`src/rtl/signed_round_cast_if.sv`:
```
// Stream bundle for signed_round_cast: input sample handshake, output sample
// handshake and the per-sample saturation flag travelling with dout.
interface signed_round_cast_if #(
   parameter int DIN_WIDTH  = 32,
   parameter int DOUT_WIDTH = 16
);
   logic signed [DIN_WIDTH-1:0]  din;
   logic                         din_valid;
   logic                         din_ready;
   logic signed [DOUT_WIDTH-1:0] dout;
   logic                         dout_valid;
   logic                         dout_ready;
   logic [1:0]                   warning;

   modport master (
      output din, din_valid, dout_ready,
      input  din_ready, dout, dout_valid, warning
   );

   modport slave (
      input  din, din_valid, dout_ready,
      output din_ready, dout, dout_valid, warning
   );
endinterface

```
`src/rtl/signed_round_cast.sv`:
```
// Two-stage fixed-point narrowing cast: S1 drops fractional LSBs with the
// selected rounding, S2 saturates to the output range and counts clipped samples.
module signed_round_cast #(
   parameter int DIN_WIDTH  = 32,
   parameter int DIN_POINT  = 16,
   parameter int DOUT_WIDTH = 16,
   parameter int DOUT_POINT = 8,
   parameter int ROUND_MODE = 1,
   parameter int CNT_WIDTH  = 16
) (
   input  logic                 clk,
   input  logic                 rst_n,
   signed_round_cast_if.slave   bus,
   input  logic                 cnt_clear,
   output logic [CNT_WIDTH-1:0] ovf_count,
   output logic [CNT_WIDTH-1:0] unf_count
);

   localparam int D  = DIN_POINT - DOUT_POINT;
   localparam int RW = DIN_WIDTH + 1 - D;
   localparam int HS = (D > 0) ? D - 1 : 0;
   localparam logic [DIN_WIDTH:0] ONE  = (DIN_WIDTH+1)'(1);
   localparam logic [DIN_WIDTH:0] HALF = (D > 0) ? (ONE << HS) : '0;
   localparam logic [CNT_WIDTH-1:0] CNT_MAX = '1;
   localparam logic [CNT_WIDTH-1:0] CNT_ONE = CNT_WIDTH'(1);
   localparam logic [1:0] WARN_OK  = 2'd0;
   localparam logic [1:0] WARN_OVF = 2'd1;
   localparam logic [1:0] WARN_UNF = 2'd2;

   logic                  en;
   logic                  out_xfer;
   logic                  s1_valid;
   logic [RW-1:0]         s1_rnd;
   logic [DIN_WIDTH:0]    din_ext;
   logic [DIN_WIDTH:0]    rnd_c;
   logic [DIN_WIDTH:0]    rnd_sum;
   logic [RW-DOUT_WIDTH:0] sat_upper;
   logic [DOUT_WIDTH-1:0] sat_val;
   logic [1:0]            sat_warn;

   assign en            = ~bus.dout_valid | bus.dout_ready;
   assign bus.din_ready = en;
   assign out_xfer      = bus.dout_valid & bus.dout_ready;

   // One guard bit above the sign keeps din + C from wrapping at full scale.
   always_comb begin
      din_ext = {bus.din[DIN_WIDTH-1], bus.din};
      rnd_c   = '0;
      if (D > 0) begin
         case (ROUND_MODE)
            1:       rnd_c = HALF;
            2:       rnd_c = HALF - ONE + {{DIN_WIDTH{1'b0}}, bus.din[D]};
            default: rnd_c = '0;
         endcase
      end
      rnd_sum = din_ext + rnd_c;
   end

   // In range exactly when every bit from the output sign upward agrees.
   always_comb begin
      sat_upper = s1_rnd[RW-1:DOUT_WIDTH-1];
      sat_val   = s1_rnd[DOUT_WIDTH-1:0];
      sat_warn  = WARN_OK;
      if (!((&sat_upper) | ~(|sat_upper))) begin
         if (!s1_rnd[RW-1]) begin
            sat_val  = {1'b0, {(DOUT_WIDTH-1){1'b1}}};
            sat_warn = WARN_OVF;
         end else begin
            sat_val  = {1'b1, {(DOUT_WIDTH-1){1'b0}}};
            sat_warn = WARN_UNF;
         end
      end
   end

   always_ff @(posedge clk) begin
      if (!rst_n) begin
         s1_valid       <= 1'b0;
         s1_rnd         <= '0;
         bus.dout       <= '0;
         bus.dout_valid <= 1'b0;
         bus.warning    <= WARN_OK;
      end else if (en) begin
         s1_valid       <= bus.din_valid;
         bus.dout_valid <= s1_valid;
         if (bus.din_valid) begin
            s1_rnd <= rnd_sum[DIN_WIDTH:D];
         end
         if (s1_valid) begin
            bus.dout    <= sat_val;
            bus.warning <= sat_warn;
         end
      end
   end

   always_ff @(posedge clk) begin
      if (!rst_n) begin
         ovf_count <= '0;
         unf_count <= '0;
      end else if (cnt_clear) begin
         ovf_count <= (out_xfer && bus.warning == WARN_OVF) ? CNT_ONE : '0;
         unf_count <= (out_xfer && bus.warning == WARN_UNF) ? CNT_ONE : '0;
      end else if (out_xfer) begin
         if (bus.warning == WARN_OVF && ovf_count != CNT_MAX) begin
            ovf_count <= ovf_count + CNT_ONE;
         end
         if (bus.warning == WARN_UNF && unf_count != CNT_MAX) begin
            unf_count <= unf_count + CNT_ONE;
         end
      end
   end

endmodule
```
`src/flat_wrapper.sv`:
```
// flat-port wrapper written by rule: the top's interface ports become plain ports
module signed_round_cast_flat 
#(
   parameter int DIN_WIDTH  = 32,
   parameter int DIN_POINT  = 16,
   parameter int DOUT_WIDTH = 16,
   parameter int DOUT_POINT = 8,
   parameter int ROUND_MODE = 1,
   parameter int CNT_WIDTH  = 16
)
  (clk, rst_n, cnt_clear, ovf_count, unf_count, bus_din, bus_din_valid, bus_dout_ready, bus_din_ready, bus_dout, bus_dout_valid, bus_warning);
  signed_round_cast_if #(.DIN_WIDTH(DIN_WIDTH), .DOUT_WIDTH(DOUT_WIDTH)) bus_i ();
  input  logic clk;
  input  logic rst_n;
  input  logic cnt_clear;
  output logic [CNT_WIDTH-1:0] ovf_count;
  output logic [CNT_WIDTH-1:0] unf_count;
  input wire logic [$bits(bus_i.din)-1:0] bus_din;
  input wire logic [$bits(bus_i.din_valid)-1:0] bus_din_valid;
  input wire logic [$bits(bus_i.dout_ready)-1:0] bus_dout_ready;
  output wire logic [$bits(bus_i.din_ready)-1:0] bus_din_ready;
  output wire logic [$bits(bus_i.dout)-1:0] bus_dout;
  output wire logic [$bits(bus_i.dout_valid)-1:0] bus_dout_valid;
  output wire logic [$bits(bus_i.warning)-1:0] bus_warning;
  assign bus_i.din = bus_din;
  assign bus_i.din_valid = bus_din_valid;
  assign bus_i.dout_ready = bus_dout_ready;
  assign bus_din_ready = bus_i.din_ready;
  assign bus_dout = bus_i.dout;
  assign bus_dout_valid = bus_i.dout_valid;
  assign bus_warning = bus_i.warning;
  signed_round_cast #(.DIN_WIDTH(DIN_WIDTH), .DIN_POINT(DIN_POINT), .DOUT_WIDTH(DOUT_WIDTH), .DOUT_POINT(DOUT_POINT), .ROUND_MODE(ROUND_MODE), .CNT_WIDTH(CNT_WIDTH)) u_core (.clk(clk), .rst_n(rst_n), .bus(bus_i), .cnt_clear(cnt_clear), .ovf_count(ovf_count), .unf_count(unf_count));
endmodule
```
`config.mk`:
```
export PLATFORM = asap7
export DESIGN_NAME = signed_round_cast_flat
export DESIGN_NICKNAME = d
export VERILOG_FILES = /design/src/rtl/signed_round_cast_if.sv /design/src/rtl/signed_round_cast.sv /design/src/flat_wrapper.sv
export SDC_FILE = /design/constraint.sdc
export NUM_CORES = 1
export LEC_CHECK = 0
export ABC_CLOCK_PERIOD_IN_PS = 467
export BUFFER_PORTS_ARGS = -buffer_cell BUFx2_ASAP7_75t_R
export CAP_MARGIN = 20
export CORE_UTILIZATION = 51
export CORNER = BC
export DETAILED_ROUTE_END_ITERATION = 6
export PLACE_DENSITY_LB_ADDON = 0.05
export SYNTH_ARGS = -nofsm -noshare
export SYNTH_HDL_FRONTEND = slang
export SYNTH_SLANG_ARGS = --single-unit
```
`constraint.sdc`:
```
# times in ps, capacitances in fF
create_clock -name clk -period 467 [get_ports clk]
set_input_delay 46.7 -clock clk [delete_from_list [all_inputs] [get_ports clk]]
set_output_delay 46.7 -clock clk [all_outputs]
set_load 10 [all_outputs]
```
======== Yosys cells after proc, flatten, opt, wreduce, memory -nomap -nowiden ========
Cells that the tools add are included.
Widths: inputs -> output; s select.
word-level totals
  register bits after elaboration ......... 77
  bits of input ports ..................... 37
  word-level logic and storage cells ...... 44
  output and inout bits ................... 52
cells by class
  bitwise operators ....................... 5
  equality and inequality tests ........... 4
  reductions and logical operators ........ 13
  multiplexer cells ....................... 12
  $add $sub $neg .......................... 3
operators with widths
  operator               count
  $mux 16                8
  $add 32x9->33 const B  1
  $add 16x1->16 const B  2
  $ne 16x16->1 const B   2
  $reduce_and 10->1      1
  $reduce_or 10->1       1
  $reduce_and 2->1       4
  $reduce_bool 2->1      3
  $logic_and 1x1->1      4
  $mux 2                 2
  $eq 2x1->1 const B     1
  $eq 2x2->1 const B     1
  $mux 1                 2
  $not 1->1              2
  $or 1x1->1             2
  $and 1x1->1            1

======== Depth between registers and ports, before layout ========
Gate-level depths: netlist (run 1).
  word-level depth ........................ 5
  depth in mapped cells ................... 7
  depth with buffers taken out ............ 5

======== Worst setup path before layout (run 1) ========
Ideal clock, no wire load.
  kind .................................... register -> register
  start point ............................. register u_core.unf_count[4]
  end point ............................... register u_core.unf_count[3]
  cell stages (with the launch flop) ...... 7
  required time ........................... 456.9 ps
  path buffers ............................ 1
  setup time .............................. 10.1 ps
  clock period less this slack ............ 220.8 ps
  path slack .............................. 246.2 ps
  arrival ................................. 210.7 ps
  cells stage by stage .................... DFFHQNx1 -> OR5x1 -> OR4x2 -> OAI21x1 -> BUFx6f -> OAI21x1 -> OA211x2
between the ends
  longest elaborated chain between the ends .. 4
ends and longest elaborated chain
  item                         line                      source
  from (decl)                  signed_round_cast.sv:16   output logic [CNT_WIDTH-1:0] unf_count
  from (signal assigned)       signed_round_cast.sv:101  unf_count <= (out_xfer && bus.warning == WARN_UNF) ? CNT_ONE : '0;
  from (signal assigned)       signed_round_cast.sv:107  unf_count <= unf_count + CNT_ONE;
  $ne 16x16->1                 signed_round_cast.sv:106  if (bus.warning == WARN_UNF && unf_count != CNT_MAX) begin
  $logic_and 1x1->1            signed_round_cast.sv:106
  $reduce_bool 2->1 (no line)  -
  $reduce_and 2->1 (no line)   -
Every way passes these cells.
A chain may end at the register's enable or synchronous reset.

======== Worst setup path in the final report (run 1) ========
  start point ............................. register u_core.unf_count[3]
  end point ............................... register u_core.unf_count[4]
between the ends
  longest elaborated chain between the ends .. 4
  elaborated cells on any way between the ends .. 8
  classes of those cells .................. 1 x add/sub; 1 x eq/ne; 3 x mux; 3 x reduce/logical
ends and longest elaborated chain
  item                                           line
  $add 16x1->16 or $ne 16x16->1 (tied branches)  signed_round_cast.sv:107, signed_round_cast.sv:106
  $mux 16 or $logic_and 1x1->1 (tied branches)   signed_round_cast.sv:106
  $mux 16 or $reduce_bool 2->1 (tied branches)   -
  $mux 16 or $reduce_and 2->1 (tied branches)    -
Parallel ways exist; a longest one is shown, timed or not. The select of a mux whose other input is x is not followed.

==> summary.md, run 1 <==
| Metric | Value |
|---|---|
| Arrival @ worst endpoint | `roughly 290 ps` |
| Fin nets | `approximately 540` |
| Mapped Area | `57.5 um^2` |
| GR Overflow Total | `0` |
| Worst-Skew Late Latency | `48 ps` |
| Worst Setup Start Kind | `flip-flop` |
| Core Region | `111 um^2` |
| Initial Util | `0.516` |
| Commonest register cell after synthesis | `DFFHQNx1` |
| Vias/cell | `just under 7` |
| Die Width | `12.6 um` |
| Max_cap viols | `0` |
| DP Area | `64.4 um^2` |
| Largest net degree at the start of global routing | `38` |
| Number of synthesized register bits | `77` |
| Pre-antenna DRT Iters | `4` |
| Kind of cell adding the most delay to the critical path | `simple AND/OR/NAND/NOR gates` |
| CTS Buf Count | `9` |
| Min-Delay Path Class | `primary input to flip-flop` |
| Final worst path period share | `0.540` |
| Setup bufs post-CTS | `0` |
| WP buf/inv | `0` |
| Setup TNS | `0 ps` |
| Die H | `12.6 um` |
| Final Hold Viols | `0` |
| Mean post-synth cell area | `0.133 um^2` |
| Commonest non-fill, non-tap cell in the layout | `BUFx2` |
| Final Slew Violations | `0` |
| Total GRT Usage | `0.0779` |
| Slew headroom | `0.470` |
| Setup violators final | `0` |
| Placer Congestion | `0.501` |
| Via count | `~4000` |
| Crit path cell chain | `OR5x1, OR4x2, OAI21x1, OR3x4, AND3x1` |
| Design Area, Final | `66.4 um^2` |
| Detailed Route WL | `999 um` |
| First-pass GRT wire length | `1670 um` |
| Highest clock rate | `roughly 4000 MHz` |
| Post-Syn Instances | `approximately 430` |
| Clock transition at path regs | `30 ps` |
| PwrDens | `about 8000 mW/mm^2` |
| Share of post-route cells with drive strength above 1 | `0.380` |
| Clock Path Buffers | `2` |
| Post-DP HPWL | `~740 um` |
| Post-synth ARST share | `0` |
| Leakage power | `around 40 nW` |
| Antenna Violating Nets Remaining | `0` |
| Yosys warning count | `1` |
| Crit. End Element | `flip-flop` |
| Post-CTS sizing | `0` |
| Slowest CP cell | `OAI21x1` |
| CTS tree | `built` |
| PortBufs | `slightly above 80` |
| Crit path required time | `506 ps` |
| Slew @ Worst Pin | `approximately 170 ps` |
| Per-cell routed wire length | `1.70 um` |
| Worst-path fanout max | `18` |
| Final Critical Period | `about 250 ps` |
| Diodes inserted | `0` |
| Drt drc | `0` |
| Area Growth Syn to Fin | `15.5%` |
| Clock skew | `4.17 ps` |
| H-tree Lvls | `3` |
| Root Buffer Master | `BUFx2` |
| Syn Nets | `468` |
| Post-CTS Hold Buffers | `0` |
| RSZ-0062 raised after global routing | `no` |
| Starting DRT DRC Count | `55` |
| Peak VDD IR | `2.99 mV` |
| CP max stage delay | `slightly above 50 ps` |
| Rows | `39` |
| Vias in the first global route | `3820` |
| Register area share after synthesis | `0.391` |
| Status | `completed` |
| Synth unique cells | `28` |
| Most frequent cells in the layout | `BUFx2 (91), DFFHQNx1 (77), INVx1 (60)` |
| Crit Path Category | `flip-flop to flip-flop` |
| # IOs | `89` |
| Sink Count | `77` |
| Full die area | `roughly 160 um^2` |
[logic make-up (layout without fill, tap and decap cells)]
family,count (synthesis),count (layout),synth area share
flops,77,77,0.391
buf+inv,80,160,0.0723
simple gates,134,134,0.222
compound gates,115,115,0.245
xor+xnor,25,25,0.0698
[area by class of cell]
class                   count  area [um^2]
fillers                   625         45.1
multi-input cells         274         30.9
flip-flops and latches     77         22.5
repair buffers             83         6.40
inverters                  61         2.68
well taps                  78         2.27
clock buffers              12         1.40
clock inverters             4        0.321
[power by group]
part	switching (mW)	total, mW	internal, mW
clock network	0.0916	0.168	0.0769
logic	0.0498	0.0815	0.0317
registers	0.00813	0.269	0.261
[cells in the mapped netlist (14+ instances only)]
master     n  area (um^2)
OR3x1     14         1.22
AOI221x1  16         3.27
OR2x2     22         1.92
OA211x2   17         1.98
XNOR2x2   23         3.69
NAND2x1   15         1.31
AND3x1    22         1.92
BUFx2     17         1.24
AO21x1    25         2.19
OAI21x1   15         1.75
INVx1     60         2.62
DFFHQNx1  77         22.5
AOI21x1   27         3.15
[tightest hold or removal path: cells and delay by family]
| kind | cells | cell delay [ps] |
|---|---|---|
| compound gates | 2 | 15 |
| buf+inv | 1 | 13 |
[flip-flops by register name, summed over array words and instances, names as in the netlist]
name and count:
u_core.s1_valid 1, u_core.ovf_count 16, u_core.bus.warning 2, u_core.bus.dout 16
u_core.s1_rnd 25, u_core.unf_count 16, u_core.bus.dout_valid 1
[metrics by stage]
stage / total power, mW / instances / hold WS [ps] / setup WS (ps) / util
after CTS: 0.523 / 588 / 11.3 / 218 / 0.593
final: 0.519 / 589 / 13.6 / 215 / 0.596
after global placement: 0.359 / 571 / 38.8 / 204 / 0.576
after floorplan: 0.340 / 431 / 37.2 / 246 / -
after detailed placement: 0.360 / 572 / 39.0 / 217 / 0.578
after global routing: 0.533 / 589 / 10.1 / 208 / 0.596
[final timing paths]
kind         depth (start not counted)  slack (ps)                  from              endpoint
max                                  5         215   u_core.unf_count[3]   u_core.unf_count[4]
min                                  3          14           bus_din[19]     u_core.s1_rnd[11]
max reg2reg                          5         215   u_core.unf_count[3]   u_core.unf_count[4]
min reg2reg                          1          40  u_core.unf_count[15]  u_core.unf_count[15]
[metal layers]
layer  share of wire  wire [um]  vias to the layer above  global-route usage
M7                 0          0                        -                   0
M6                 0          0                        0                   0
M5             0.031         31                        0              0.0288
M4             0.075         75                       42              0.0229
M3              0.49        486                      174               0.153
M2              0.41        406                     2102               0.177
M1                 -          -                     1651                   -
Note: power is estimated with default switching activity, not from simulation.
==> run 2, diff against run 1 <==
--- a/config.mk
+++ b/config.mk
@@ -5,7 +5,7 @@
 export SDC_FILE = /design/constraint.sdc
 export NUM_CORES = 1
 export LEC_CHECK = 0
-export ABC_CLOCK_PERIOD_IN_PS = 467
+export ABC_CLOCK_PERIOD_IN_PS = 245
 export BUFFER_PORTS_ARGS = -buffer_cell BUFx2_ASAP7_75t_R
 export CAP_MARGIN = 20
 export CORE_UTILIZATION = 51
==> constraint.sdc (replaced) <==
# times in ps, capacitances in fF
create_clock -name clk -period 245 [get_ports clk]
set_input_delay 24.5 -clock clk [delete_from_list [all_inputs] [get_ports clk]]
set_output_delay 24.5 -clock clk [all_outputs]
set_load 10 [all_outputs]
==> summary.md, run 2 (synthesized netlist as in run 1, its figures left out) <==
| Metric | Value |
|---|---|
| Rows | `39 (unchanged)` |
| Post-DP HPWL | `757 um (was 744 um)` |
| Most frequent cells in the layout | `BUFx2 (107), DFFHQNx1 (77), INVx1 (60) (was BUFx2 (91), DFFHQNx1 (77), INVx1 (60))` |
| Final Hold Viols | `0 (unchanged)` |
| Die Width | `12.6 um (unchanged)` |
| Arrival @ worst endpoint | `262 ps (was 291 ps)` |
| Die H | `12.6 um (unchanged)` |
| Max_cap viols | `0 (unchanged)` |
| CTS tree | `built (unchanged)` |
| Pre-antenna DRT Iters | `3 (was 4)` |
| Post-CTS sizing | `0 (unchanged)` |
| Per-cell routed wire length | `1.65 um (was 1.70 um)` |
| Worst Setup Start Kind | `flip-flop (unchanged)` |
| Root Buffer Master | `BUFx2 (unchanged)` |
| Final Slew Violations | `0 (unchanged)` |
| Placer Congestion | `0.497 (was 0.501)` |
| Core Region | `111 um^2 (unchanged)` |
| Most frequent CP cell | `OR4x1` |
| Setup violators final | `0 (unchanged)` |
| Slew @ Worst Pin | `69.9 ps (was 170 ps)` |
| Fin nets | `569 (was 543)` |
| WL M3 | `489 um (was 486 um)` |
| Detailed Route WL | `1010 um (was 999 um)` |
| Vias/cell | `6.57 (was 6.74)` |
| R2r startpoint | `u_core.ovf_count[1] (was u_core.unf_count[3])` |
| Min-Delay Path Class | `primary input to flip-flop (unchanged)` |
| Initial Util | `0.516 (unchanged)` |
| Sink Count | `77 (unchanged)` |
| Hold Crit Depth | `3 (unchanged)` |
| Worst hold endpoint | `u_core.s1_rnd[12] (was u_core.s1_rnd[11])` |
| Total power | `1.03 mW (was 0.519 mW)` |
| Slowest CP cell | `OR5x1 (was OAI21x1)` |
| Commonest non-fill, non-tap cell in the layout | `BUFx2 (unchanged)` |
| Largest register by flop count | `u_core.s1_rnd (unchanged)` |
| Clock skew | `3.67 ps (was 4.17 ps)` |
| PortBufs | `81 (unchanged)` |
| Via count | `4034 (was 3969)` |
| DP Area | `65.3 um^2 (was 64.4 um^2)` |
| Status | `completed (unchanged)` |
| Drt drc | `0 (unchanged)` |
| H-tree Lvls | `3 (unchanged)` |
| M2 wire length | `429 um (was 406 um)` |
| R2r endpoint | `u_core.ovf_count[15] (was u_core.unf_count[4])` |
| Vias in the first global route | `3915 (was 3820)` |
| Worst Reg2Reg Path Length in Cells | `5 (unchanged)` |
| R2R Setup Slk | `21 ps (was 215 ps)` |
| Design Area, Final | `68.4 um^2 (was 66.4 um^2)` |
| Peak VDD IR | `4.83 mV (was 2.99 mV)` |
| First-pass GRT wire length | `1710 um (was 1670 um)` |
| Antenna Violating Nets Remaining | `0 (unchanged)` |
| Slew headroom | `0.782 (was 0.470)` |
| Worst-Skew Late Latency | `47 ps (was 48 ps)` |
| GR Overflow Total | `0 (unchanged)` |
| Clock Path Buffers | `2 (unchanged)` |
| Clock transition at path regs | `27 ps (was 30 ps)` |
| Leakage power | `41.6 nW (was 39.7 nW)` |
| Max reg flops | `25 (unchanged)` |
| Final worst path period share | `0.916 (was 0.540)` |
| Setup bufs post-CTS | `0 (unchanged)` |
| Full die area | `159 um^2 (unchanged)` |
| Area Growth Syn to Fin | `19.0% (was 15.5%)` |
| Highest clock rate | `4450 MHz (was 3960 MHz)` |
| Worst-path fanout max | `8 (was 18)` |
| WL M4 | `65 um (was 75 um)` |
| Crit. End Element | `flip-flop (unchanged)` |
| Share of post-route cells with drive strength above 1 | `0.409 (was 0.380)` |
| Diodes inserted | `0 (unchanged)` |
| Crit path cell chain | `OR4x1, OR5x1, OR4x1, OR4x1, AOI21x1 (was OR5x1, OR4x2, OAI21x1, OR3x4, AND3x1)` |
| CP max stage delay | `53 ps (was 51 ps)` |
| WP buf/inv | `0 (unchanged)` |
| Final Critical Period | `224 ps (was 252 ps)` |
| Total GRT Usage | `0.0786 (was 0.0779)` |
| Min Hold Slack | `2.50 ps (was 13.6 ps)` |
| RSZ-0062 raised after global routing | `no (unchanged)` |
| Largest net degree at the start of global routing | `32 (was 38)` |
| # IOs | `89 (unchanged)` |
| PwrDens | `15000 mW/mm^2 (was 7810 mW/mm^2)` |
| Crit Path Category | `flip-flop to flip-flop (unchanged)` |
| Setup TNS | `0 ps (unchanged)` |
| CTS Buf Count | `9 (unchanged)` |
| Kind of cell adding the most delay to the critical path | `simple AND/OR/NAND/NOR gates (unchanged)` |
| Crit path required time | `283 ps (was 506 ps)` |
| Hold_sp | `bus_din[20] (was bus_din[19])` |
| Starting DRT DRC Count | `95 (was 55)` |
==> run 2: cell count changes in the layout (fill, tap and decap cells not counted), sizes merged <==
| cell | previous run | this run |
|---|---|---|
| BUF | 95 | 123 |
| INV | 65 | 62 |
==> run 2: power breakdown <==
group | leakage, nW | switching, mW | internal [mW]
clock | 1.58 | 0.164 | 0.189
combinational | 27.5 | 0.0967 | 0.0643
sequential | 12.5 | 0.0152 | 0.496
total | 41.6 | 0.276 | 0.750
==> run 2: worst max path at each step <==
stage,startpoint,to,slack [ps],cells after the start
2_1_floorplan,u_core.unf_count[4],u_core.unf_count[3],24,6
3_3_place_gp,u_core.ovf_count[1],u_core.ovf_count[15],24,5
3_5_place_dp,u_core.ovf_count[1],u_core.ovf_count[15],23,5
4_1_cts,u_core.ovf_count[1],u_core.ovf_count[15],20,5
5_1_grt,u_core.ovf_count[1],u_core.ovf_count[15],15,5
6_report,u_core.ovf_count[1],u_core.ovf_count[15],21,5
==> run 2: through the flow <==
stage	setup slack, ps	utilization	std cells
detailed placement	23.1	0.586	582
global placement	24.0	0.584	581
CTS	20.4	0.612	612
global route	14.7	0.614	614
floorplan	24.2	-	431
finish	20.5	0.614	614
==> run 2: routing by layer <==
metal,vias to the layer above,global-route usage,share of wire
M4,43,0.0217,0.064
M3,151,0.156,0.48
M7,-,0,0
M5,0,0.0273,0.027
M6,0,0,0
M2,2138,0.180,0.42
M1,1702,-,-
==> run 2: area by class of cell <==
class	instances	area [um^2]
Clock buffer	14	1.82
Clock inverter	1	0.0729
Fill cell	669	43.1
Inverter	61	2.68
Multi-Input combinational cell	274	30.9
Sequential cell	77	22.5
Tap cell	78	2.27
Timing Repair Buffer	109	8.22
==> run 2: what timing repair did <==
item                                    4_1_cts  5_1_grt
hold buffers                                 15        2
hold endpoints to repair                     14        2
endpoints found under the setup margin        0        0
==> run 2: worst min-delay path, cell delays in order <==
cell and delay (ps):
BUFx2 14, XNOR2x2 17, AOI21x1 6
==> run 3, diff against run 2 <==
--- a/config.mk
+++ b/config.mk
@@ -11,6 +11,7 @@
 export CORE_UTILIZATION = 51
 export CORNER = BC
 export DETAILED_ROUTE_END_ITERATION = 6
+export HOLD_SLACK_MARGIN = 3.0
 export PLACE_DENSITY_LB_ADDON = 0.05
 export SYNTH_ARGS = -nofsm -noshare
 export SYNTH_HDL_FRONTEND = slang
==> constraint.sdc (replaced) <==
# times in ps, capacitances in fF
create_clock -name clk -period 245 [get_ports clk]
set_input_delay 24.5 -clock clk [delete_from_list [all_inputs] [get_ports clk]]
set_output_delay 24.5 -clock clk [all_outputs]
set_load 5 [all_outputs]
==> summary.md, run 3 (synthesized netlist as in run 1, its figures left out) <==
| Metric | Value |
|---|---|
| Leakage power | `41.7 nW (was 41.6 nW)` |
| Max_cap viols | `0 (unchanged)` |
| PortBufs | `81 (unchanged)` |
| Total power | `1.01 mW (was 1.03 mW)` |
| Crit path cell chain | `OR4x1, OR5x1, OR4x1, OR4x1, AOI21x1 (unchanged)` |
| Slew @ Worst Pin | `69.5 ps (was 69.9 ps)` |
| Worst Setup Start Kind | `flip-flop (unchanged)` |
| WP buf/inv | `0 (unchanged)` |
| Commonest non-fill, non-tap cell in the layout | `BUFx2 (unchanged)` |
| Largest register by flop count | `u_core.s1_rnd (unchanged)` |
| Arrival @ worst endpoint | `262 ps (about the same)` |
| Pre-CTS WS | `23.1 ps (unchanged)` |
| Min-Delay Path Class | `primary input to flip-flop (unchanged)` |
| Diodes inserted | `0 (unchanged)` |
| Clock skew | `3.74 ps (was 3.67 ps)` |
| Crit path required time | `283 ps (about the same)` |
| Final Slew Violations | `0 (unchanged)` |
| Sequential Area | `22.5 um^2 (unchanged)` |
| Pre-antenna DRT Iters | `3 (unchanged)` |
| Worst Slack Setup Final | `20.3 ps (was 20.5 ps)` |
| Total GRT Usage | `0.0790 (was 0.0786)` |
| Share of post-route cells with drive strength above 1 | `0.412 (was 0.409)` |
| Most frequent cells in the layout | `BUFx2 (110), DFFHQNx1 (77), INVx1 (60) (was BUFx2 (107), DFFHQNx1 (77), INVx1 (60))` |
| Fill cells | `667 (was 669)` |
| Clock transition at path regs | `27 ps (about the same)` |
| Per-cell routed wire length | `1.65 um (about the same)` |
| CTS tree | `built (unchanged)` |
| Slowest CP cell | `OR5x1 (unchanged)` |
| Die H | `12.6 um (unchanged)` |
| GR Overflow Total | `0 (unchanged)` |
| Drt drc | `0 (unchanged)` |
| Min Hold Slack | `7.40 ps (was 2.50 ps)` |
| Worst-Skew Late Latency | `47 ps (about the same)` |
| First-pass GRT wire length | `1720 um (was 1710 um)` |
| Crit Path Category | `flip-flop to flip-flop (unchanged)` |
| CP max stage delay | `53 ps (about the same)` |
| Crit. End Element | `flip-flop (unchanged)` |
| Area of the multi-input gates | `30.9 um^2 (unchanged)` |
| Final worst path period share | `0.917 (was 0.916)` |
| Sink Count | `77 (unchanged)` |
| Highest clock rate | `4450 MHz (about the same)` |
| Status | `completed (unchanged)` |
| Slew headroom | `0.783 (was 0.782)` |
| Vias in the first global route | `3904 (was 3915)` |
| Final Critical Period | `225 ps (was 224 ps)` |
| Detailed Route WL | `1020 um (was 1010 um)` |
| # IOs | `89 (unchanged)` |
| Kind of cell adding the most delay to the critical path | `simple AND/OR/NAND/NOR gates (unchanged)` |
| Starting DRT DRC Count | `111 (was 95)` |
| Full die area | `159 um^2 (unchanged)` |
| Root Buffer Master | `BUFx2 (unchanged)` |
| Final Hold Viols | `0 (unchanged)` |
| Setup TNS | `0 ps (unchanged)` |
| Worst-path fanout max | `8 (unchanged)` |
| Vias/cell | `6.58 (was 6.57)` |
| Placer Congestion | `0.497 (unchanged)` |
| Setup violators final | `0 (unchanged)` |
| Area Growth Syn to Fin | `19.4% (was 19.0%)` |
| Fin nets | `572 (was 569)` |
| Antenna Violating Nets Remaining | `0 (unchanged)` |
| Rows | `39 (unchanged)` |
| H-tree Lvls | `3 (unchanged)` |
| RSZ-0062 raised after global routing | `no (unchanged)` |
| Post-CTS sizing | `0 (unchanged)` |
| Die Width | `12.6 um (unchanged)` |
| Most frequent CP cell | `OR4x1 (unchanged)` |
| Clock Path Buffers | `2 (unchanged)` |
| PwrDens | `14700 mW/mm^2 (was 15000 mW/mm^2)` |
| Largest net degree at the start of global routing | `32 (unchanged)` |
| Max reg flops | `25 (unchanged)` |
| Core Region | `111 um^2 (unchanged)` |
| Initial Util | `0.516 (unchanged)` |
| Peak VDD IR | `4.77 mV (was 4.83 mV)` |
| Via count | `4057 (was 4034)` |
| Post-DP HPWL | `757 um (unchanged)` |
| CTS Buf Count | `9 (unchanged)` |
==> run 3: cell types whose count changed in the layout (fill, tap and decap cells not counted), sizes merged <==
cell / change
BUF: +3
==> run 3: worst register-to-register path, delay by kind of cell (launching register included) <==
family,cells,stage delay [ps]
simple gates,4,158
compound gates,1,10
flops,1,49
==> run 3: final timing paths <==
kind                                           start              endpoint  slack, ps  depth (start not counted)
worst max-delay path             u_core.ovf_count[1]  u_core.ovf_count[15]         20                          5
worst min-delay path                     bus_din[17]      u_core.s1_rnd[9]          7                          4
worst max register to register   u_core.ovf_count[1]  u_core.ovf_count[15]         20                          5
worst min register to register  u_core.unf_count[15]  u_core.unf_count[15]         40                          1
==> run 3: per-stage QoR <==
stage	utilization	cells	area, um^2
after global placement	0.584	581	65.1
final	0.616	617	68.6
after detailed placement	0.586	582	65.3
after global routing	0.616	617	68.6
after CTS	0.616	617	68.6
after floorplan	-	431	57.5
==> run 3: power by group <==
part	leakage (nW)	total (mW)	switching [mW]	internal, mW
logic	27.6	0.144	0.0794	0.0649
clock network	1.58	0.354	0.165	0.189
registers	12.5	0.512	0.0153	0.496
total	41.7	1.01	0.259	0.750
==> run 3: per-layer routing <==
| layer | routed length [um] | global-route usage | vias to the layer above |
|---|---|---|---|
| M1 | - | - | 1708 |
| M2 | 432 | 0.182 | 2157 |
| M3 | 493 | 0.155 | 149 |
| M4 | 62 | 0.0217 | 43 |
| M5 | 27 | 0.0273 | 0 |
| M6 | 0 | 0 | 0 |
| M7 | 0 | 0 | - |
==> run 3: cell type report <==
| class | count | share of cell area |
|---|---|---|
| Clock buffer | 14 | 0.0266 |
| Sequential cell | 77 | 0.327 |
| Inverter | 61 | 0.0391 |
| Tap cell | 78 | 0.0331 |
| Multi-Input combinational cell | 274 | 0.450 |
| Clock inverter | 1 | 0.00106 |
| Timing Repair Buffer | 112 | 0.123 |
==> run 3: what timing repair did <==
action | in CTS | in global routing
hold endpoints to repair | 20 | 0
hold buffers | 20 | 0
setup endpoints to repair | 0 | 0
setup buffers | 0 | 0
